Note: the PDK is modified. The flow below ran on IHP SG13G2 with a modified .lib file, in which the cells' delays, pin capacitances and power were randomly rescaled. The results are therefore not those of the original IHP SG13G2. The other PDK files (.lef, .gds, wire RC) are unchanged.

<file path="src/rtl/con_unit.sv">
// Conditional-branch evaluation unit: captures a condition code and operand(s), holds the result in q.
// Optional two-operand signed compares (codes 6/7) built only when CON_UNIT_CMP_EN is defined.
module con_unit #(
    parameter int unsigned DATA_W   = 32,
    parameter int unsigned IR_W     = 32,
    parameter int unsigned COND_LSB = 19,
    parameter int unsigned COND_W   = 2,
    parameter int unsigned CNT_W    = 16
) (
    input  logic              clk,
    input  logic              rst_n,
    input  logic [IR_W-1:0]   ir,
    input  logic [DATA_W-1:0] bus,
    input  logic              con_in,
    output logic              q,
    output logic              q_valid,
    output logic              busy,
    output logic [CNT_W-1:0]  taken_cnt
);

`ifdef CON_UNIT_CMP_EN
    typedef enum logic [1:0] {IDLE = 2'd0, EVAL = 2'd2, WAIT_B = 2'd1} state_t;
`else
    typedef enum logic [1:0] {IDLE = 2'd0, EVAL = 2'd2} state_t;
`endif

    state_t              state_q, state_d;
    logic [2:0]          cc_q, cc_d, cc_in;
    logic [DATA_W-1:0]   a_q, a_d;
`ifdef CON_UNIT_CMP_EN
    logic [DATA_W-1:0]   b_q, b_d;
`endif
    logic                q_q, q_d;
    logic                q_valid_q, q_valid_d;
    logic                busy_q, busy_d;
    logic [CNT_W-1:0]    taken_cnt_q, taken_cnt_d;
    logic                result;

    // Only the condition field of ir is consumed; the rest of the word is don't-care.
    logic unused_ir;
    assign unused_ir = ^ir;

    always_comb begin
        cc_in = '0;
        cc_in[COND_W-1:0] = ir[COND_LSB +: COND_W];

        result = 1'b0;
        case (cc_q)
            3'd0: result = (a_q == '0);
            3'd1: result = (a_q != '0);
            3'd2: result = ~a_q[DATA_W-1];
            3'd3: result = a_q[DATA_W-1];
            3'd4: result = 1'b1;
            3'd5: result = 1'b0;
`ifdef CON_UNIT_CMP_EN
            3'd6: result = ($signed(a_q) < $signed(b_q));
            3'd7: result = ($signed(a_q) >= $signed(b_q));
`endif
            default: result = 1'b0;
        endcase

        state_d     = state_q;
        cc_d        = cc_q;
        a_d         = a_q;
`ifdef CON_UNIT_CMP_EN
        b_d         = b_q;
`endif
        q_d         = q_q;
        q_valid_d   = 1'b0;
        taken_cnt_d = taken_cnt_q;

        case (state_q)
            IDLE: begin
                if (con_in) begin
                    cc_d    = cc_in;
                    a_d     = bus;
                    state_d = EVAL;
`ifdef CON_UNIT_CMP_EN
                    if (cc_in[2:1] == 2'b11) state_d = WAIT_B;
`endif
                end
            end
`ifdef CON_UNIT_CMP_EN
            WAIT_B: begin
                if (con_in) begin
                    b_d     = bus;
                    state_d = EVAL;
                end
            end
`endif
            EVAL: begin
                q_d       = result;
                q_valid_d = 1'b1;
                if (result && (taken_cnt_q != '1)) taken_cnt_d = taken_cnt_q + 1'b1;
                state_d   = IDLE;
            end
            default: state_d = IDLE;
        endcase

        busy_d = (state_d != IDLE);
    end

    always_ff @(posedge clk) begin
        if (!rst_n) begin
            state_q     <= IDLE;
            cc_q        <= '0;
            a_q         <= '0;
`ifdef CON_UNIT_CMP_EN
            b_q         <= '0;
`endif
            q_q         <= 1'b0;
            q_valid_q   <= 1'b0;
            busy_q      <= 1'b0;
            taken_cnt_q <= '0;
        end else begin
            state_q     <= state_d;
            cc_q        <= cc_d;
            a_q         <= a_d;
`ifdef CON_UNIT_CMP_EN
            b_q         <= b_d;
`endif
            q_q         <= q_d;
            q_valid_q   <= q_valid_d;
            busy_q      <= busy_d;
            taken_cnt_q <= taken_cnt_d;
        end
    end

    assign q         = q_q;
    assign q_valid   = q_valid_q;
    assign busy      = busy_q;
    assign taken_cnt = taken_cnt_q;

endmodule

</file>
<file path="config.mk">
export PLATFORM = ihp-sg13g2
export DESIGN_NAME = con_unit
export DESIGN_NICKNAME = d
export VERILOG_FILES = /design/src/rtl/con_unit.sv
export SDC_FILE = /design/constraint.sdc
export NUM_CORES = 1
export LEC_CHECK = 0
export ABC_AREA = 1
export BUFFER_PORTS_ARGS = -buffer_cell sg13g2_buf_2
export CORE_MARGIN = 30
export CORE_UTILIZATION = 45
export CTS_CLUSTER_SIZE = 7
export DETAILED_ROUTE_END_ITERATION = 16
export LIB_FILES = /design/modified/sg13g2_stdcell_typ_1p20V_25C.lib
export PLACE_DENSITY = 0.83
export REMOVE_ABC_BUFFERS = 1
export SLEW_MARGIN = 10
export SYNTH_ARGS = -nofsm -noshare
export SYNTH_HDL_FRONTEND = slang
export SYNTH_SLANG_ARGS = --single-unit
</file>
<file path="constraint.sdc">
create_clock -name clk -period 2.4 [get_ports clk]
set_clock_uncertainty 0.1 [all_clocks]
set_input_delay 0.48 -clock clk [delete_from_list [all_inputs] [get_ports clk]]
set_output_delay 0.48 -clock clk [all_outputs]
set_load 0.05 [all_outputs]
</file>
<file path="ihp-sg13g2_excerpts/config.mk">
# From ihp-sg13g2/config.mk (excerpt)
# A value set with ?= is a default, which the design's own settings replace.
export DONT_USE_CELLS += \
sg13g2_lgcp_1 \
sg13g2_sighold \
sg13g2_slgcp_1 \
sg13g2_dfrbp_2
export MIN_ROUTING_LAYER    ?= Metal2
export MAX_ROUTING_LAYER    ?= Metal5
</file>
<file path="ihp-sg13g2_excerpts/tech.lef">
# From ihp-sg13g2/lef/sg13g2_tech.lef (excerpt)
LAYER Metal2
  TYPE ROUTING ;
  DIRECTION VERTICAL ;
  PITCH 0.48 ;
  WIDTH 0.20 ;
END Metal2
LAYER Metal3
  TYPE ROUTING ;
  DIRECTION HORIZONTAL ;
  PITCH 0.42 ;
  WIDTH 0.20 ;
END Metal3
LAYER Metal4
  TYPE ROUTING ;
  DIRECTION VERTICAL ;
  PITCH 0.48 ;
  WIDTH 0.20 ;
END Metal4
LAYER Metal5
  TYPE ROUTING ;
  DIRECTION HORIZONTAL ;
  PITCH 0.42 ;
  WIDTH 0.20 ;
END Metal5
# From ihp-sg13g2/lef/sg13g2_stdcell.lef (excerpt)
SITE CoreSite
  CLASS CORE ;
  SIZE 0.48 BY 3.78 ;
END CoreSite
</file>
<file path="ihp-sg13g2_excerpts/setRC.tcl">
# From ihp-sg13g2/setRC.tcl (excerpt)
# kohm/um and pF/um, for estimates until the routed wires are extracted.
set_layer_rc -layer Metal2 -resistance 2.53519E-03 -capacitance 1.69121E-04
set_layer_rc -layer Metal3 -resistance 1.54329E-03 -capacitance 1.82832E-04
set_layer_rc -layer Metal4 -resistance 6.31424E-04 -capacitance 1.66454E-04
set_layer_rc -layer Metal5 -resistance 6.84051E-04 -capacitance 8.57431E-05
set_wire_rc -signal -resistance 2.07259E-03 -capacitance 1.73072E-04
set_wire_rc -clock -resistance 2.48603E-03 -capacitance 1.44812E-04
</file>
<file path="ihp-sg13g2_excerpts/modified/cells.lib">
/* modified .lib: these are not the original PDK's values */
/* An excerpt, not the whole library; the values are the modified ones that the flow read. Cells:
   for some kinds of gate, the type with the most total area after synthesis of run 1. Some cells of
   the worst setup path after layout of run 1 are included. Some of that path's arcs have their
   delay table, with only the index points near the path's slews and loads. The other tables are
   samples, cut to their first index points. Everything else is left out. */
/* /design/modified/sg13g2_stdcell_typ_1p20V_25C.lib (modified) */
library (sg13g2_stdcell_typ_1p20V_25C) {
  delay_model : table_lookup;
  capacitive_load_unit (1,pf);
  leakage_power_unit : "1pW";
  time_unit : "1ns";
  voltage_unit : "1V";
  input_threshold_pct_fall : 50;
  input_threshold_pct_rise : 50;
  nom_voltage : 1.2;
  output_threshold_pct_fall : 50;
  output_threshold_pct_rise : 50;
  slew_lower_threshold_pct_fall : 20;
  slew_lower_threshold_pct_rise : 20;
  slew_upper_threshold_pct_fall : 80;
  slew_upper_threshold_pct_rise : 80;
  power_lut_template (POWER_7x7ds1) {
    variable_1 : input_transition_time;
    variable_2 : total_output_net_capacitance;
  }
  lu_table_template (TIMING_DELAY_7x7ds1) {
    variable_1 : input_net_transition;
    variable_2 : total_output_net_capacitance;
  }
  power_lut_template (passive_POWER_7x1ds1) {
    variable_1 : input_transition_time;
  }
  cell (sg13g2_a21oi_1) {
    area : 9.072;
    cell_leakage_power : 68.6862;
    pin (Y) {
      direction : "output";
      function : "!((A1*A2)+B1)";
      max_capacitance : 0.3;
      timing () {
        related_pin : "A1";
        timing_sense : negative_unate;
        timing_type : combinational;
        cell_rise (TIMING_DELAY_7x7ds1) {
          index_1 ("0.0186, 0.0966, 0.174");
          index_2 ("0.001, 0.0234");
          values ( \
            "0.0713035, 0.271629", \
            "0.110425, 0.320966", \
            "0.13184, 0.362447" \
          );
        }
      }
      internal_power () {
        related_pin : "B1";
        rise_power (POWER_7x7ds1) {
          index_1 ("0.0186, 0.0966");
          index_2 ("0.001, 0.0234");
          values ( \
            "0.00235911, 0.00282981", \
            "0.00229658, 0.00256801" \
          );
        }
      }
    }
    pin (A1) {
      direction : "input";
      capacitance : 0.00295364;
      rise_capacitance : 0.0029262;
      fall_capacitance : 0.00298108;
    }
    pin (A2) {
      direction : "input";
      capacitance : 0.0029885;
      rise_capacitance : 0.0030339;
      fall_capacitance : 0.0029431;
    }
    pin (B1) {
      direction : "input";
      capacitance : 0.00282072;
      rise_capacitance : 0.00288982;
      fall_capacitance : 0.00275163;
    }
  }
  cell (sg13g2_and2_1) {
    area : 9.072;
    cell_leakage_power : 112.84;
    pin (X) {
      direction : "output";
      function : "(A*B)";
      max_capacitance : 0.3;
      timing () {
        related_pin : "A";
        timing_sense : positive_unate;
        timing_type : combinational;
        cell_rise (TIMING_DELAY_7x7ds1) {
          index_1 ("0.0966, 0.174, 0.3294");
          index_2 ("0.001, 0.0234");
          values ( \
            "0.0975023, 0.166563", \
            "0.118415, 0.188293", \
            "0.147971, 0.220737" \
          );
        }
      }
    }
    pin (A) {
      direction : "input";
      capacitance : 0.00236458;
      rise_capacitance : 0.00236626;
      fall_capacitance : 0.00236289;
    }
    pin (B) {
      direction : "input";
      capacitance : 0.00235859;
      rise_capacitance : 0.00240823;
      fall_capacitance : 0.00230895;
    }
  }
  cell (sg13g2_buf_1) {
    area : 7.2576;
    cell_leakage_power : 127.968;
    pin (X) {
      direction : "output";
      function : "A";
      max_capacitance : 0.3;
    }
    pin (A) {
      direction : "input";
      capacitance : 0.00258026;
      rise_capacitance : 0.00261371;
      fall_capacitance : 0.00254682;
    }
  }
  cell (sg13g2_buf_2) {
    area : 9.072;
    pin (X) {
      direction : "output";
      function : "A";
      max_capacitance : 0.6;
      timing () {
        related_pin : "A";
        timing_sense : positive_unate;
        timing_type : combinational;
        cell_rise (TIMING_DELAY_7x7ds1) {
          index_1 ("0.0966, 0.174");
          index_2 ("0.001, 0.0468");
          values ( \
            "0.141198, 0.248732", \
            "0.177777, 0.287548" \
          );
        }
      }
    }
    pin (A) {
      direction : "input";
      capacitance : 0.00298596;
      rise_capacitance : 0.00303582;
      fall_capacitance : 0.00293609;
    }
  }
  cell (sg13g2_dfrbpq_1) {
    area : 48.9888;
    cell_leakage_power : 418.623;
    pin (Q) {
      direction : "output";
      function : "IQ";
      max_capacitance : 0.3;
      timing () {
        related_pin : "CLK";
        timing_sense : non_unate;
        timing_type : rising_edge;
        cell_fall (TIMING_DELAY_7x7ds1) {
          index_1 ("0.0186, 0.0966, 0.174");
          index_2 ("0.001, 0.0234");
          values ( \
            "0.248399, 0.33668", \
            "0.308949, 0.397433", \
            "0.349655, 0.438092" \
          );
        }
      }
    }
    pin (CLK) {
      direction : "input";
      capacitance : 0.00384986;
      rise_capacitance : 0.0041274;
      fall_capacitance : 0.00352605;
      internal_power () {
        rise_power (passive_POWER_7x1ds1) {
          index_1 ("0.0186, 0.0966, 0.174");
          values ( \
            "0.0175644, 0.0169502, 0.0169922" \
          );
        }
      }
    }
    pin (D) {
      direction : "input";
      capacitance : 0.00197327;
      rise_capacitance : 0.00195925;
      fall_capacitance : 0.00198731;
    }
    pin (RESET_B) {
      direction : "input";
      capacitance : 0.00707046;
      rise_capacitance : 0.00708426;
      fall_capacitance : 0.00705895;
    }
    ff (IQ,IQN) {
      clear : "RESET_B'";
      clocked_on : "CLK";
      next_state : "D";
    }
  }
  cell (sg13g2_inv_1) {
    area : 5.4432;
    cell_leakage_power : 69.9336;
    pin (Y) {
      direction : "output";
      function : "!(A)";
      max_capacitance : 0.3;
      timing () {
        related_pin : "A";
        timing_sense : negative_unate;
        timing_type : combinational;
        cell_rise (TIMING_DELAY_7x7ds1) {
          index_1 ("0.0186, 0.0966, 0.174");
          index_2 ("0.001, 0.0234, 0.039");
          values ( \
            "0.0318753, 0.13159, 0.198612", \
            "0.0617418, 0.197437, 0.26713", \
            "0.0766619, 0.249597, 0.327417" \
          );
        }
      }
    }
    pin (A) {
      direction : "input";
      capacitance : 0.00275275;
      rise_capacitance : 0.00280243;
      fall_capacitance : 0.00270308;
    }
  }
  cell (sg13g2_nand2_1) {
    area : 7.2576;
    cell_leakage_power : 59.3093;
    pin (Y) {
      direction : "output";
      function : "!(A*B)";
      max_capacitance : 0.3;
      timing () {
        related_pin : "A";
        timing_sense : negative_unate;
        timing_type : combinational;
        cell_rise (TIMING_DELAY_7x7ds1) {
          index_1 ("0.0186, 0.0966");
          index_2 ("0.001, 0.0234, 0.039");
          values ( \
            "0.0427098, 0.163297, 0.24458", \
            "0.0821665, 0.243484, 0.327667" \
          );
        }
      }
    }
    pin (A) {
      direction : "input";
      capacitance : 0.00357855;
      rise_capacitance : 0.00363027;
      fall_capacitance : 0.00352683;
    }
    pin (B) {
      direction : "input";
      capacitance : 0.00369287;
      rise_capacitance : 0.00383908;
      fall_capacitance : 0.00354665;
    }
  }
  cell (sg13g2_nor2b_2) {
    area : 12.7008;
    pin (Y) {
      direction : "output";
      function : "!(A+!B_N)";
      max_capacitance : 0.6;
      timing () {
        related_pin : "B_N";
        timing_sense : positive_unate;
        timing_type : combinational;
        cell_rise (TIMING_DELAY_7x7ds1) {
          index_1 ("0.0186, 0.0966, 0.174");
          index_2 ("0.001, 0.0468");
          values ( \
            "0.0974111, 0.265338", \
            "0.144564, 0.312637", \
            "0.175869, 0.344926" \
          );
        }
      }
    }
    pin (A) {
      direction : "input";
      capacitance : 0.00782688;
      rise_capacitance : 0.00804261;
      fall_capacitance : 0.00761116;
    }
    pin (B_N) {
      direction : "input";
      capacitance : 0.00369905;
      rise_capacitance : 0.00376053;
      fall_capacitance : 0.00363757;
    }
  }
  cell (sg13g2_nor3_1) {
    area : 9.072;
    cell_leakage_power : 116.003;
    pin (Y) {
      direction : "output";
      function : "!(A+B+C)";
      max_capacitance : 0.3;
    }
    pin (A) {
      direction : "input";
      capacitance : 0.00415515;
      rise_capacitance : 0.00409878;
      fall_capacitance : 0.00421151;
    }
    pin (B) {
      direction : "input";
      capacitance : 0.00417072;
      rise_capacitance : 0.00415746;
      fall_capacitance : 0.00418399;
    }
    pin (C) {
      direction : "input";
      capacitance : 0.00400029;
      rise_capacitance : 0.00410713;
      fall_capacitance : 0.00389345;
    }
  }
  cell (sg13g2_nor4_1) {
    area : 10.8864;
    pin (Y) {
      direction : "output";
      function : "!(A+B+C+D)";
      max_capacitance : 0.3;
      timing () {
        related_pin : "A";
        timing_sense : negative_unate;
        timing_type : combinational;
        cell_rise (TIMING_DELAY_7x7ds1) {
          index_1 ("0.0186, 0.0966, 0.174");
          index_2 ("0.001, 0.0234, 0.039");
          values ( \
            "0.143679, 0.474426, 0.701803", \
            "0.17504, 0.506755, 0.734706", \
            "0.195935, 0.530698, 0.759101" \
          );
        }
      }
    }
    pin (A) {
      direction : "input";
      capacitance : 0.00412171;
      rise_capacitance : 0.00407431;
      fall_capacitance : 0.0041691;
    }
    pin (B) {
      direction : "input";
      capacitance : 0.00414414;
      rise_capacitance : 0.00413154;
      fall_capacitance : 0.00415673;
    }
    pin (C) {
      direction : "input";
      capacitance : 0.00410182;
      rise_capacitance : 0.00412091;
      fall_capacitance : 0.0040827;
    }
    pin (D) {
      direction : "input";
      capacitance : 0.00390897;
      rise_capacitance : 0.00403575;
      fall_capacitance : 0.00378221;
    }
  }
  cell (sg13g2_o21ai_1) {
    area : 9.072;
    cell_leakage_power : 98.7792;
    pin (Y) {
      direction : "output";
      function : "!((A1+A2)*B1)";
      max_capacitance : 0.3;
      timing () {
        related_pin : "A1";
        timing_sense : negative_unate;
        timing_type : combinational;
        cell_rise (TIMING_DELAY_7x7ds1) {
          index_1 ("0.0186, 0.0966, 0.174");
          index_2 ("0.001, 0.0234, 0.039");
          values ( \
            "0.0989254, 0.330968, 0.489856", \
            "0.141115, 0.378927, 0.538235", \
            "0.168548, 0.419972, 0.579863" \
          );
        }
      }
      internal_power () {
        related_pin : "B1";
        rise_power (POWER_7x7ds1) {
          index_1 ("0.0186, 0.0966");
          index_2 ("0.001, 0.0234");
          values ( \
            "0.00182971, 0.00238457", \
            "0.00166401, 0.00212956" \
          );
        }
      }
    }
    pin (A1) {
      direction : "input";
      capacitance : 0.00343898;
      rise_capacitance : 0.00353346;
      fall_capacitance : 0.0033445;
    }
    pin (A2) {
      direction : "input";
      capacitance : 0.00340741;
      rise_capacitance : 0.00359809;
      fall_capacitance : 0.00321673;
    }
    pin (B1) {
      direction : "input";
      capacitance : 0.00327382;
      rise_capacitance : 0.00336561;
      fall_capacitance : 0.00318203;
    }
  }
  cell (sg13g2_tiehi) {
    area : 7.2576;
    cell_leakage_power : 66.776;
    pin (L_HI) {
      direction : "output";
      function : "1";
    }
  }
  cell (sg13g2_xnor2_1) {
    area : 14.5152;
    cell_leakage_power : 169.447;
    pin (Y) {
      direction : "output";
      function : "!(A^B)";
      max_capacitance : 0.3;
      timing () {
        related_pin : "A";
        timing_sense : non_unate;
        timing_type : combinational;
        cell_rise (TIMING_DELAY_7x7ds1) {
          index_1 ("0.0186, 0.0966");
          index_2 ("0.001, 0.0234");
          values ( \
            "0.0718029, 0.246068", \
            "0.108158, 0.28853" \
          );
        }
      }
    }
    pin (A) {
      direction : "input";
      capacitance : 0.00685858;
      rise_capacitance : 0.00689908;
      fall_capacitance : 0.00681809;
    }
    pin (B) {
      direction : "input";
      capacitance : 0.00620774;
      rise_capacitance : 0.00623372;
      fall_capacitance : 0.00618175;
    }
  }
}
</file>
(results with the modified .lib)
# Word level (Yosys, flattened, before mapping)
# Cells that the tools add are included.
[op_classes] add_sub_neg=1 n_eq_ne=5 n_reduce_logical=8 n_bitwise=1 muxes=4
[ops] cell="32-bit logical NOT" count=1
[ops] cell="32-bit nonzero test" count=1
[ops] cell="16-bit by 1-bit adder with 16-bit output (second input constant)" count=1
[ops] cell="16-bit inequality test (second input constant)" count=1
[ops] cell="2-bit == test (second input constant)" count=3
[ops] cell="2-bit 2-to-1 mux" count=2
[ops] cell="1-bit one-hot mux with 4 select lines" count=1
[ops] cell="2-bit AND reduction" count=2
[ops] cell="3-bit logical NOT" count=1
[ops] cell="2-bit by 1-bit == test with 1-bit output (second input constant)" count=1
[ops] cell="2-bit logical NOT" count=1
[ops] cell="2-bit nonzero test" count=1
[ops] cell="1-bit logical AND" count=1
[ops] cell="1-bit 2-to-1 mux" count=1
[ops] cell="1-bit NOT" count=1
[totals] ff_bits=55 input_bits=67 wordCells=26

# Longest topological paths before layout
# Gate-level depths: netlist of run 1.
[depth] ltp_word=4 depth_mapped=12 ltp_nobuf=11

# Least setup slack after synthesis of run 1
# No wires, ideal clock.
[synth_timing] path_type="reg2reg" start="register taken_cnt_q[0] (netlist: taken_cnt[0])" end="register taken_cnt_q[5] (netlist: taken_cnt[5])" required_ns=2.076 path_stages_with_launch=13 setup_slack_ns=-0.143 synth_period_minus_slack_ns=2.543 arrival_ns=2.219 setup_time_ns=0.224 cell_sequence="dfrbpq_1 and3_2 and3_2 and3_2 and3_2 and3_2 and3_1 and3_1 buf_8 nor2b_2 buf_8 nor2_2 nor3_1"
[synth_via] elab_chain_cells=3 elab_cells_between_ends=4 classes_between="1 x add/sub; 1 x eq/ne; 2 x reduce/logical"
[synth_rtl] item="start, declared" line="36" rtl="logic [CNT_W-1:0] taken_cnt_q, taken_cnt_d;"
[synth_rtl] item="start signal, assigned" line="125" rtl="taken_cnt_q <= taken_cnt_d;"
[synth_rtl] item="parallel branches: the longest is 3 deep, another holds 16-bit by 1-bit adder with 16-bit output"
# Parallel ways; which one is timed is not known.
# A chain may end at the register's enable or synchronous reset.

# Worst setup path in the final report of run 1
[layout_timing] start="register a_q[10]" end="register taken_cnt_q[7] (netlist: taken_cnt[7])"
[layout_via] elab_chain_cells=4 elab_cells_between_ends=5 classes_between="1 x mux; 4 x reduce/logical"
[layout_rtl] item="start, declared" line="29" rtl="logic [DATA_W-1:0] a_q, a_d;"
[layout_rtl] item="start signal, assigned" line="107" rtl="a_q <= '0;"
[layout_rtl] item="start signal, assigned" line="118" rtl="a_q <= a_d;"
[layout_rtl] item="32-bit nonzero test / 32-bit logical NOT (equally long branches)" line="50, 49"
[layout_rtl] item="1-bit one-hot mux with 4 select lines (*)" line="48" rtl="case (cc_q)"
[layout_rtl] item="1-bit logical AND (*)" line="94" rtl="if (result && (taken_cnt_q != '1)) taken_cnt_d = taken_cnt_q + 1'b1;"
[layout_rtl] item="2-bit AND reduction (no source line) (*)"
# Mark *: on every way between the ends. The rest lies on a longest branch, timed or not.

# The excerpt's cells in the synthesized netlist of run 1
[synth_cells_by_type] cell="dfrbpq_1" count=53 area_um2=2596.4
[synth_cells_by_type] cell="a21oi_1" count=39 area_um2=353.8
[synth_cells_by_type] cell="o21ai_1" count=35 area_um2=317.5
[synth_cells_by_type] cell="nor3_1" count=27 area_um2=244.9
[synth_cells_by_type] cell="inv_1" count=40 area_um2=217.7
[synth_cells_by_type] cell="buf_1" count=12 area_um2=87.1
[synth_cells_by_type] cell="and2_1" count=9 area_um2=81.6
[synth_cells_by_type] cell="nor4_1" count=7 area_um2=76.2
[synth_cells_by_type] cell="xnor2_1" count=3 area_um2=43.5
[synth_cells_by_type] cell="nand2_1" count=2 area_um2=14.5
[synth_cells_by_type] cell="nor2b_2" count=1 area_um2=12.7
[synth_cells_by_type] cell="buf_2" count=1 area_um2=9.1
[synth_cells_by_type] cell="tiehi" count=1 area_um2=7.3
[synth_cells_by_type] cell="types not in the excerpt (8)" count=57 area_um2=587.9
[synth_cells_by_type] cell="all cells" count=287 area_um2=4650.3

# Worst setup path after layout of run 1, arc by arc
# With extracted wires. A load is pins plus wire; the timer also models wire resistance, so a delay can differ from the table's value at that load.
[layout_launch] path_type="reg2reg" launch_clk_at_ns=0.3932
[layout_arcs] cell="dfrbpq_1" arc="CLK to Q" edge_in_out="rise to fall" input_wire_delay_ns=0.0000 input_transition_ns=0.0858 output_load_pF=0.0136 cell_delay_ns=0.3502 t_out_ns=0.7434
[layout_arcs] cell="nor4_1" arc="A to Y" edge_in_out="fall to rise" input_wire_delay_ns=0.0002 input_transition_ns=0.0804 output_load_pF=0.0066 cell_delay_ns=0.2519 t_out_ns=0.9956
[layout_arcs] cell="and2_1" arc="A to X" edge_in_out="rise to rise" input_wire_delay_ns=0.0001 input_transition_ns=0.2104 output_load_pF=0.0056 cell_delay_ns=0.1400 t_out_ns=1.1357
[layout_arcs] cell="and2_1" arc="B to X" edge_in_out="rise to rise" input_wire_delay_ns=0.0001 input_transition_ns=0.0413 output_load_pF=0.0048 cell_delay_ns=0.0906 t_out_ns=1.2263
[layout_arcs] cell="and3_1" arc="A to X" edge_in_out="rise to rise" input_wire_delay_ns=0.0000 input_transition_ns=0.0324 output_load_pF=0.0118 cell_delay_ns=0.1306 t_out_ns=1.3570
[layout_arcs] cell="nor3_1" arc="C to Y" edge_in_out="rise to fall" input_wire_delay_ns=0.0002 input_transition_ns=0.0634 output_load_pF=0.0085 cell_delay_ns=0.0722 t_out_ns=1.4293
[layout_arcs] cell="nor3_2" arc="B to Y" edge_in_out="fall to rise" input_wire_delay_ns=0.0000 input_transition_ns=0.0728 output_load_pF=0.0162 cell_delay_ns=0.1870 t_out_ns=1.6163
[layout_arcs] cell="nor2b_2" arc="B_N to Y" edge_in_out="rise to rise" input_wire_delay_ns=0.0002 input_transition_ns=0.1692 output_load_pF=0.0214 cell_delay_ns=0.2490 t_out_ns=1.8655
[layout_arcs] cell="buf_2" arc="A to X" edge_in_out="rise to rise" input_wire_delay_ns=0.0003 input_transition_ns=0.1309 output_load_pF=0.0368 cell_delay_ns=0.2419 t_out_ns=2.1076
[layout_arcs] cell="nor2_2" arc="B to Y" edge_in_out="rise to fall" input_wire_delay_ns=0.0003 input_transition_ns=0.1290 output_load_pF=0.0044 cell_delay_ns=0.0633 t_out_ns=2.1713
[layout_arcs] cell="nor3_1" arc="C to Y" edge_in_out="fall to rise" input_wire_delay_ns=0.0000 input_transition_ns=0.0569 output_load_pF=0.0050 cell_delay_ns=0.1278 t_out_ns=2.2991
[layout_path_end] arrival_ns=2.2992 required_ns=2.4661 setup_slack_ns=0.1670

(results with the modified .lib)
==> results.tsv, run 1 <==
metric	value	unit
outcome	finished, final reports clean	
synth_top_area_share	55.8	%
num_tap_cells	0	
wl_per_cell	20.8	um
cp_max_fo	4	
cp-startpoint	a_q[10]$_SDFFE_PN0P_	
syn_inst	287	
cts_buffers	9	
hold_viol	0	
synth.avg_cell_area	16.2	um2
grt_pass1_wl	13.5	mm
ant_nets	0	
cap_viol_max_count	0	
powerDensity	473	nW/um2
grt_pass1_vias	2192	
port_buffers	55	
cts_sinks	53	
min_path_cells	3	
clk_pin_slew_worst_paths	0.09	ns
min_path_type	input port to flop	
synth_cell_types	21	
dr.pass1.iters	4	
cp.arrival	2.30	ns
worst-endpoint-required	2.47	ns
r2r_end	taken_cnt[7]$_SDFFE_PN0P_	
area.growth.synth_to_final	25.5	%
yosys_warnings	1	
synth_seq_area_share	55.8	%
ff2ff_path_depth	10	
r2r_setup_slack	0.17	ns
overflow	0	
yosysMostFrequentCell	dfrbpq_1	
p_leak	311	nW
drive_gt1_share	21.9	%
fp-row-count	26	
synth_ff_type	dfrbpq_1	
antenna_found_initial	0	
die_height	162	um
first_iter_violations	147	
start_util	46.7	%
die-width	162	um
vias_per_cell	5.01	
grt_max_degree	9	
die_area	26100	um2
metal3_length	3.95	mm
ir_worst_vdd	3.28	mV
synth.largest_area_cell	dfrbpq_1	
synthTopCellsByCount	dfrbpq_1, inv_1, a21oi_1	
setup_viol	0	
clockBufferDepth	2	
finalCriticalPeriod	2.23	ns
r2r-start	a_q[10]$_SDFFE_PN0P_	
crit_type	flop to flop	
timing.final.crit_share	93.0	%
antennaDiodeCount	0	
min_from	bus[3]	
max_freq	0.448	GHz
core_area	9950	um2
cts-htree-levels	3	
slew_headroom	88.3	%
cts_tree	built	
grt_usage	4.58	%
dr_total_vias	2123	
clock_latency	0.40	ns
root_buffer	buf_4	
grt_setup_unrepaired	false	
ys_ff_latch	53	
drv_fanout	0	
route.metal4.wl	48	um
final_max_slew_viol_count	0	
worstMarginPinSlew	0.294	ns
final_util	58.6	%
drc_errors	0	
hold_path_end	a_q[3]$_SDFFE_PN0P_	
wl	8.80	mm
end_kind	flop	
nets	490	
ios	86	
syn_area	4650	um2
place_congestion	0.521	
top_layer	Metal4	
place_hpwl	7.04	mm
wl_metal2	4.80	mm
cp-start-kind	flop	
power	2.76	mW
ys_top_cells_by_area	dfrbpq_1, a21oi_1, o21ai_1, nor3_1, inv_1	
registers in the layout (all words and copies together), names as in the netlist:
| name | flops |
|---|---|
| state_q | 1 |
| cc_q | 2 |
| taken_cnt | 16 |
| q | 1 |
| q_valid | 1 |
| a_q | 32 |
report_power, final:
part	switching, mW	internal (mW)	total [mW]
clock network	0.232	0.327	0.560
logic	0.103	0.106	0.209
registers	0.0223	1.97	1.99
total	0.358	2.40	2.76
worst max-delay path by stage:
| stage | end | slack (ns) | depth (start not counted) |
|---|---|---|---|
| floorplan | taken_cnt[10]$_SDFFE_PN0P_ | -0.35 | 11 |
| global route | taken_cnt[7]$_SDFFE_PN0P_ | 0.003 | 10 |
| finish | taken_cnt[7]$_SDFFE_PN0P_ | 0.17 | 10 |
| global placement | taken_cnt[9]$_SDFFE_PN0P_ | 0.11 | 9 |
| detailed placement | taken_cnt[7]$_SDFFE_PN0P_ | 0.008 | 10 |
| CTS | taken_cnt[12]$_SDFFE_PN0P_ | 0.03 | 12 |
worst max-delay path, stage by stage, from the launching register on:
cell      delay [ns]
dfrbpq_1        0.35
nor4_1          0.25
and2_1          0.14
and2_1          0.09
and3_1          0.13
nor3_1          0.07
nor3_2          0.19
nor2b_2         0.25
buf_2           0.24
nor2_2          0.06
nor3_1          0.13
stage by stage:
| stage | setup slack [ns] | hold slack (ns) | TNS (ns) | area [um2] | cells |
|---|---|---|---|---|---|
| floorplan | -0.345 | 0.402 | -14.64 | 4860 | 323 |
| global placement | 0.107 | 0.409 | 0 | 5610 | 407 |
| detailed placement | 0.00845 | 0.424 | 0 | 5610 | 407 |
| CTS | 0.0295 | 0.223 | 0 | 5790 | 420 |
| global route | 0.00324 | 0.211 | 0 | 5840 | 424 |
| finish | 0.167 | 0.238 | 0 | 5840 | 424 |
area by class of cell:
cell class	instances	area, um2
inverters	41	225
multi-input cells	176	1660
tie cells	53	385
repair buffers	89	791
fillers	553	4120
flip-flops and latches	53	2600
clock buffers	12	174
placed cells by master, fill, tap and decap left out:
| cell type | netlist | final |
|---|---|---|
| tiehi | 1 | 53 |
| xor2_1 | 2 | 2 |
| nor2_2 | 10 | 10 |
| and2_1 | 9 | 9 |
| buf_8 | 3 | 2 |
| a21oi_1 | 39 | 39 |
| nor4_1 | 7 | 7 |
| xnor2_1 | 3 | 3 |
| inv_1 | 40 | 40 |
| nor2_1 | 22 | 22 |
| buf_4 | 0 | 13 |
| nor2b_1 | 8 | 8 |
| dfrbpq_1 | 53 | 52 |
| buf_1 | 12 | 28 |
| nor3_1 | 27 | 26 |
| nor3_2 | 0 | 1 |
| dfrbpq_2 | 0 | 1 |
| nor2b_2 | 1 | 1 |
| inv_2 | 1 | 1 |
| buf_2 | 1 | 58 |
| o21ai_1 | 35 | 35 |
| nand2_1 | 2 | 2 |
| and3_1 | 6 | 5 |
| and3_2 | 5 | 6 |
metal layers:
| metal | global-route usage (%) | vias to the layer above |
|---|---|---|
| Metal3 | 7.53 | 16 |
| Metal1 | - | 1208 |
| Metal4 | 0 | 0 |
| Metal2 | 11.2 | 899 |
| Metal5 | 0 | - |
cell families after synthesis:
family	Yosys count	synth area share, %
flops	53	55.8
compound gates	74	14.4
simple gates	97	19.6
buf+inv	57	8.43
other cells	1	0.156
xor+xnor	5	1.56
repair_timing:
item | in CTS | in global routing
setup buffers | 1 | 4
hold buffers | 0 | 0
setup endpoints to repair | 1 | 16
gates resized for setup | 0 | 5
No activity file was read; power rests on OpenSTA's default activity.
==> run 2, diff against run 1 <==
- PLACE_DENSITY: 0.83 -> 0.86
- clock period: 2.4 -> 1.9 ns (I/O delays scaled with it)
(results with the modified .lib)
==> run 2 against run 1 <==
The flow now finishes with violations (negative setup slack). Worst setup slack got worse by 0.45 ns. Flip-flop and latch count unchanged. Design area grew 12%. Die area unchanged. Fmax grew 2.2%. Total power grew 30%. Final cell count increased by 13%. Via count up 10%. Register-to-register slack lost 0.45 ns. Critical path depth up 2. Clock power is 26% higher. Worst hold slack got worse by 0.089 ns. Critical endpoint is now taken_cnt[11]$_SDFFE_PN0P_. Largest cell class unchanged. Largest power group unchanged.
==> results.tsv, run 2 (synthesis results as in run 1) <==
metric	value	unit
outcome	finished with violations	
violations	negative setup slack	
die_area	26100	um2
cp_num_buf_inv	1	
ios	86	
cts_sinks	53	
grt_pass1_vias	2407	
max_freq	0.457	GHz
drc_errors	0	
grt_max_degree	9	
root_buffer	buf_4	
cts_hold_buf	0	
largest_register_ffs	32	
vias_per_cell	4.87	
finalCriticalPeriod	2.19	ns
grt_setup_unrepaired	true	
dpl_cell_area	6020	um2
antenna_found_initial	0	
cp_max_fo	5	
drive_gt1_share	29.2	%
min_path_type	input port to flop	
place_hpwl	7.79	mm
overflow	0	
powerDensity	547	nW/um2
start_util	46.7	%
metal3_length	4.24	mm
num_tap_cells	0	
cp.arrival	2.27	ns
ant_nets	0	
cts_buffers	9	
critPathTopFamily	simple AND/OR/NAND/NOR gates	
dr.pass1.iters	4	
clk_pin_slew_worst_paths	0.09	ns
crit_chain	and3_2, and3_2, and3_2, and3_2, and3_2, and3_1, and3_2, nor2b_2, buf_2, nor2b_1, nor2_1, nor2b_1	
route.metal4.wl	275	um
finalHoldWorstSlack	0.149	ns
slowest_stage	dfrbpq_1	
p_leak	275	nW
cp-start-kind	flop	
ir_worst_vdd	7.01	mV
die_height	162	um
timing.final.crit_share	115	%
wl_per_cell	20.6	um
core_area	9950	um2
clock_latency	0.39	ns
power	3.58	mW
fp-row-count	26	
cp_slowest_stage_delay	0.34	ns
slew_headroom	86.3	%
wl	9.87	mm
crit_type	flop to flop	
worst-endpoint-required	1.98	ns
dr_total_vias	2335	
place_congestion	0.527	
area.growth.synth_to_final	40.9	%
setup_tns	-3.60	ns
regMostFlops	a_q	
final_util	65.8	%
die-width	162	um
worstMarginPinSlew	0.344	ns
final_max_slew_viol_count	0	
crit_top_cell	and3_2	
nets	545	
antennaDiodeCount	0	
port_buffers	55	
clockBufferDepth	2	
final_cell_mix	buf_1, buf_2, tiehi	
fin_ws	-0.286	ns
grt_pass1_wl	15.1	mm
cts_tree	built	
finalInstanceArea	6550	um2
setup_viol	17	
wl_metal2	5.36	mm
end_kind	flop	
layout_commonest_cell	buf_1	
first_iter_violations	135	
drv_fanout	0	
hold_viol	0	
grt_usage	5.10	%
cap_viol_max_count	0	
cts-htree-levels	3	
[run 2: changes by cell type in the layout (fill, tap and decap cells not counted), moves of 3 or more]
cell and delta:
buf_1 +40, buf_2 +8, buf_8 +7, dfrbpq_1 -6
dfrbpq_2 +6, inv_1 -3, nor3_1 -10, nor3_2 +10
nor4_1 -5, nor4_2 +5
[run 2: worst paths after layout]
check                                   from                         end  depth (start not counted)  slack [ns]
setup / recovery   taken_cnt[1]$_SDFFE_PN0P_  taken_cnt[11]$_SDFFE_PN0P_                         12       -0.29
hold / removal                       bus[16]        a_q[16]$_SDFFE_PN0P_                          3        0.15
hold reg to reg   taken_cnt[15]$_SDFFE_PN0P_  taken_cnt[15]$_SDFFE_PN0P_                          2        0.46
setup reg to reg   taken_cnt[1]$_SDFFE_PN0P_  taken_cnt[11]$_SDFFE_PN0P_                         12       -0.29
[run 2: final cells by class]
type / count / area (um2)
Tie cell: 53 / 385
Inverter: 41 / 249
Clock buffer: 12 / 174
Timing Repair Buffer: 144 / 1320
Sequential cell: 53 / 2610
Multi-Input combinational cell: 176 / 1810
Fill cell: 505 / 3400
[run 2: per-layer routing]
| metal | track usage (%) | share of wire [%] |
|---|---|---|
| Metal4 | 0 | 2.8 |
| Metal2 | 13.1 | 54 |
| Metal5 | 0 | 0 |
| Metal3 | 7.88 | 43 |
[run 2: what timing repair did]
| item | in CTS | in global routing |
|---|---|---|
| pin swaps | 6 | 4 |
| setup buffers | 7 | 2 |
| gates resized for setup | 34 | 23 |
| endpoints found under the hold margin | 0 | 0 |
| setup endpoints to repair | 37 | 41 |
[run 2: through the flow]
stage,setup WS (ns),instances
2_1_floorplan,-0.845,323
3_3_place_gp,-0.309,460
3_5_place_dp,-0.381,460
4_1_cts,-0.282,477
5_1_grt,-0.385,479
6_report,-0.286,479
[run 2: worst register-to-register path, stage by stage, from the launching register on]
cell,delay [ns]
dfrbpq_1,0.34
and3_2,0.15
and3_2,0.14
and3_2,0.13
and3_2,0.14
and3_2,0.14
and3_1,0.13
and3_2,0.17
nor2b_2,0.11
buf_2,0.17
nor2b_1,0.08
nor2_1,0.06
nor2b_1,0.11
[run 2: where the power goes]
part / switching (mW) / internal [mW] / total, mW
clock network: 0.290 / 0.413 / 0.703
registers: 0.0273 / 2.49 / 2.52
logic: 0.156 / 0.200 / 0.356
==> run 3, diff against run 2 <==
- RECOVER_POWER: not set -> 100
(results with the modified .lib)
==> run 3 against run 2 <==
The run still ends with negative setup slack unresolved. Combinational power down 2%. Global-route usage unchanged. Sequential share of layout area up 0.24 points. Fmax up 0.20%. Wire length down 0.14%. Total power down 0.19%. Final cell count unchanged. Largest cell class unchanged. Largest power group unchanged.
==> results.tsv, run 3 (synthesis results as in run 1) <==
metric	value	unit
cts_hold_buf	0	
place_congestion	0.527	
layout_commonest_cell	buf_1	
cts_buffers	9	
drive_gt1_share	26.9	%
antenna_found_initial	0	
wl_per_cell	20.6	um
setup_viol	27	
overflow	0	
cp_slowest_stage_delay	0.34	ns
seqPwrFrac	70.6	%
grt_usage	5.10	%
crit_top_cell	and3_2	
cp-start-kind	flop	
finalCriticalPeriod	2.18	ns
outcome	finished with violations	
slowest_stage	dfrbpq_1	
ant_nets	0	
place_ws	-0.381	ns
final_max_slew_viol_count	0	
layout.cells.non_filler	479	
finalHoldWorstSlack	0.147	ns
ios	86	
dr.pass1.iters	4	
min_path_type	input port to flop	
drv_fanout	0	
die_height	162	um
cap_viol_max_count	0	
nets	545	
largest_register_ffs	32	
worst-endpoint-required	1.99	ns
max_freq	0.458	GHz
p_leak	275	nW
num_tap_cells	0	
powerDensity	549	nW/um2
finalInstanceArea	6510	um2
ff2ff_path_depth	12	
die_area	26100	um2
grt_setup_unrepaired	true	
clk_pin_slew_worst_paths	0.09	ns
fin_ws	-0.282	ns
final_util	65.4	%
end_kind	flop	
drc_errors	0	
hold_viol	0	
p_int	3.10	mW
cp.arrival	2.27	ns
worstMarginPinSlew	0.363	ns
cts-htree-levels	3	
grt_pass1_vias	2407	
final_cell_mix	buf_1, buf_2, tiehi	
grt_pass1_wl	15.1	mm
pwr-share-comb	9.8	%
regMostFlops	a_q	
place_hpwl	7.79	mm
violations	negative setup slack	
first_iter_violations	135	
start_util	46.7	%
area.growth.synth_to_final	40.0	%
wl	9.86	mm
cts_sinks	53	
root_buffer	buf_4	
ir_worst_vdd	7.01	mV
crit_chain	and3_2, and3_2, and3_2, and3_2, and3_2, and3_1, and3_2, nor2b_2, buf_2, nor2b_1, nor2_1, nor2b_1	
antennaDiodeCount	0	
clockBufferDepth	2	
die-width	162	um
fp-row-count	26	
dr_total_vias	2326	
pwr-share-clk	19.7	%
port_buffers	55	
clock_latency	0.39	ns
min_path_cells	3	
switching_share	13.2	%
p_sw	0.472	mW
timing.final.crit_share	115	%
dpl_cell_area	6020	um2
grt_max_degree	9	
vias_per_cell	4.86	
cp_max_fo	5	
dp_cells	460	
core_area	9950	um2
cts_tree	built	
crit_type	flop to flop	
slew_headroom	85.5	%
==> run 3: cell types whose count changed in the layout (fill, tap and decap cells not counted) <==
cell / before / now
buf_1: 68 / 77
buf_2: 66 / 58
buf_8: 9 / 8
inv_1: 37 / 38
inv_4: 2 / 1
nand2_1: 1 / 2
nand2_2: 1 / 0
==> run 3: area by class of cell <==
type                            count  area (um2)
Timing Repair Buffer              144        1290
Inverter                           41         243
Clock buffer                       12         174
Sequential cell                    53        2610
Multi-Input combinational cell    176        1810
Fill cell                         513        3440
Tie cell                           53         385
==> run 3: through the flow <==
stage | setup TNS, ns | total power [mW]
6_report | -4.30 | 3.57
5_1_grt | -8.91 | 3.66
4_1_cts | -3.20 | 3.57
3_5_place_dp | -5.72 | 2.88
3_3_place_gp | -4.32 | 2.87
2_1_floorplan | -39.20 | 2.72
==> run 3: worst paths after layout <==
check | start | endpoint | slack (ns)
max | taken_cnt[1]$_SDFFE_PN0P_ | taken_cnt[11]$_SDFFE_PN0P_ | -0.28
min | bus[16] | a_q[16]$_SDFFE_PN0P_ | 0.15
max reg2reg | taken_cnt[1]$_SDFFE_PN0P_ | taken_cnt[11]$_SDFFE_PN0P_ | -0.28
min reg2reg | taken_cnt[15]$_SDFFE_PN0P_ | taken_cnt[15]$_SDFFE_PN0P_ | 0.46
==> run 3: power groups by stage <==
stage                     Combinational [mW]  Clock (mW)  Sequential (mW)
final                                  0.349       0.703             2.52
after global routing                   0.374       0.764             2.52
after CTS                              0.327       0.723             2.52
after detailed placement               0.308           0             2.57
after global placement                 0.300           0             2.57
after floorplan                        0.127           0             2.59
==> run 3: critical path, delay by kind of cell (launching register included) <==
kind | cells | cell delay [ns]
buffers and inverters | 1 | 0.17
flip-flops | 1 | 0.34
AND/OR/NAND/NOR | 11 | 1.36
==> run 3: repair_timing <==
action                     4_1_cts  5_1_grt
pin swaps                        6        4
resized for setup               34       23
setup endpoints to repair       37       41
hold endpoints to repair         0        0
setup buffers                    7        2
==> run 3: per-layer routing <==
layer   GRT usage [%]  routed length (um)  part of all wire (%)  up-vias
Metal4              0                 190                   1.9        0
Metal1              -                   -                     -     1317
Metal3           7.88                4220                    43       38
Metal5              0                   0                     0        -
Metal2           13.1                5450                    55      971
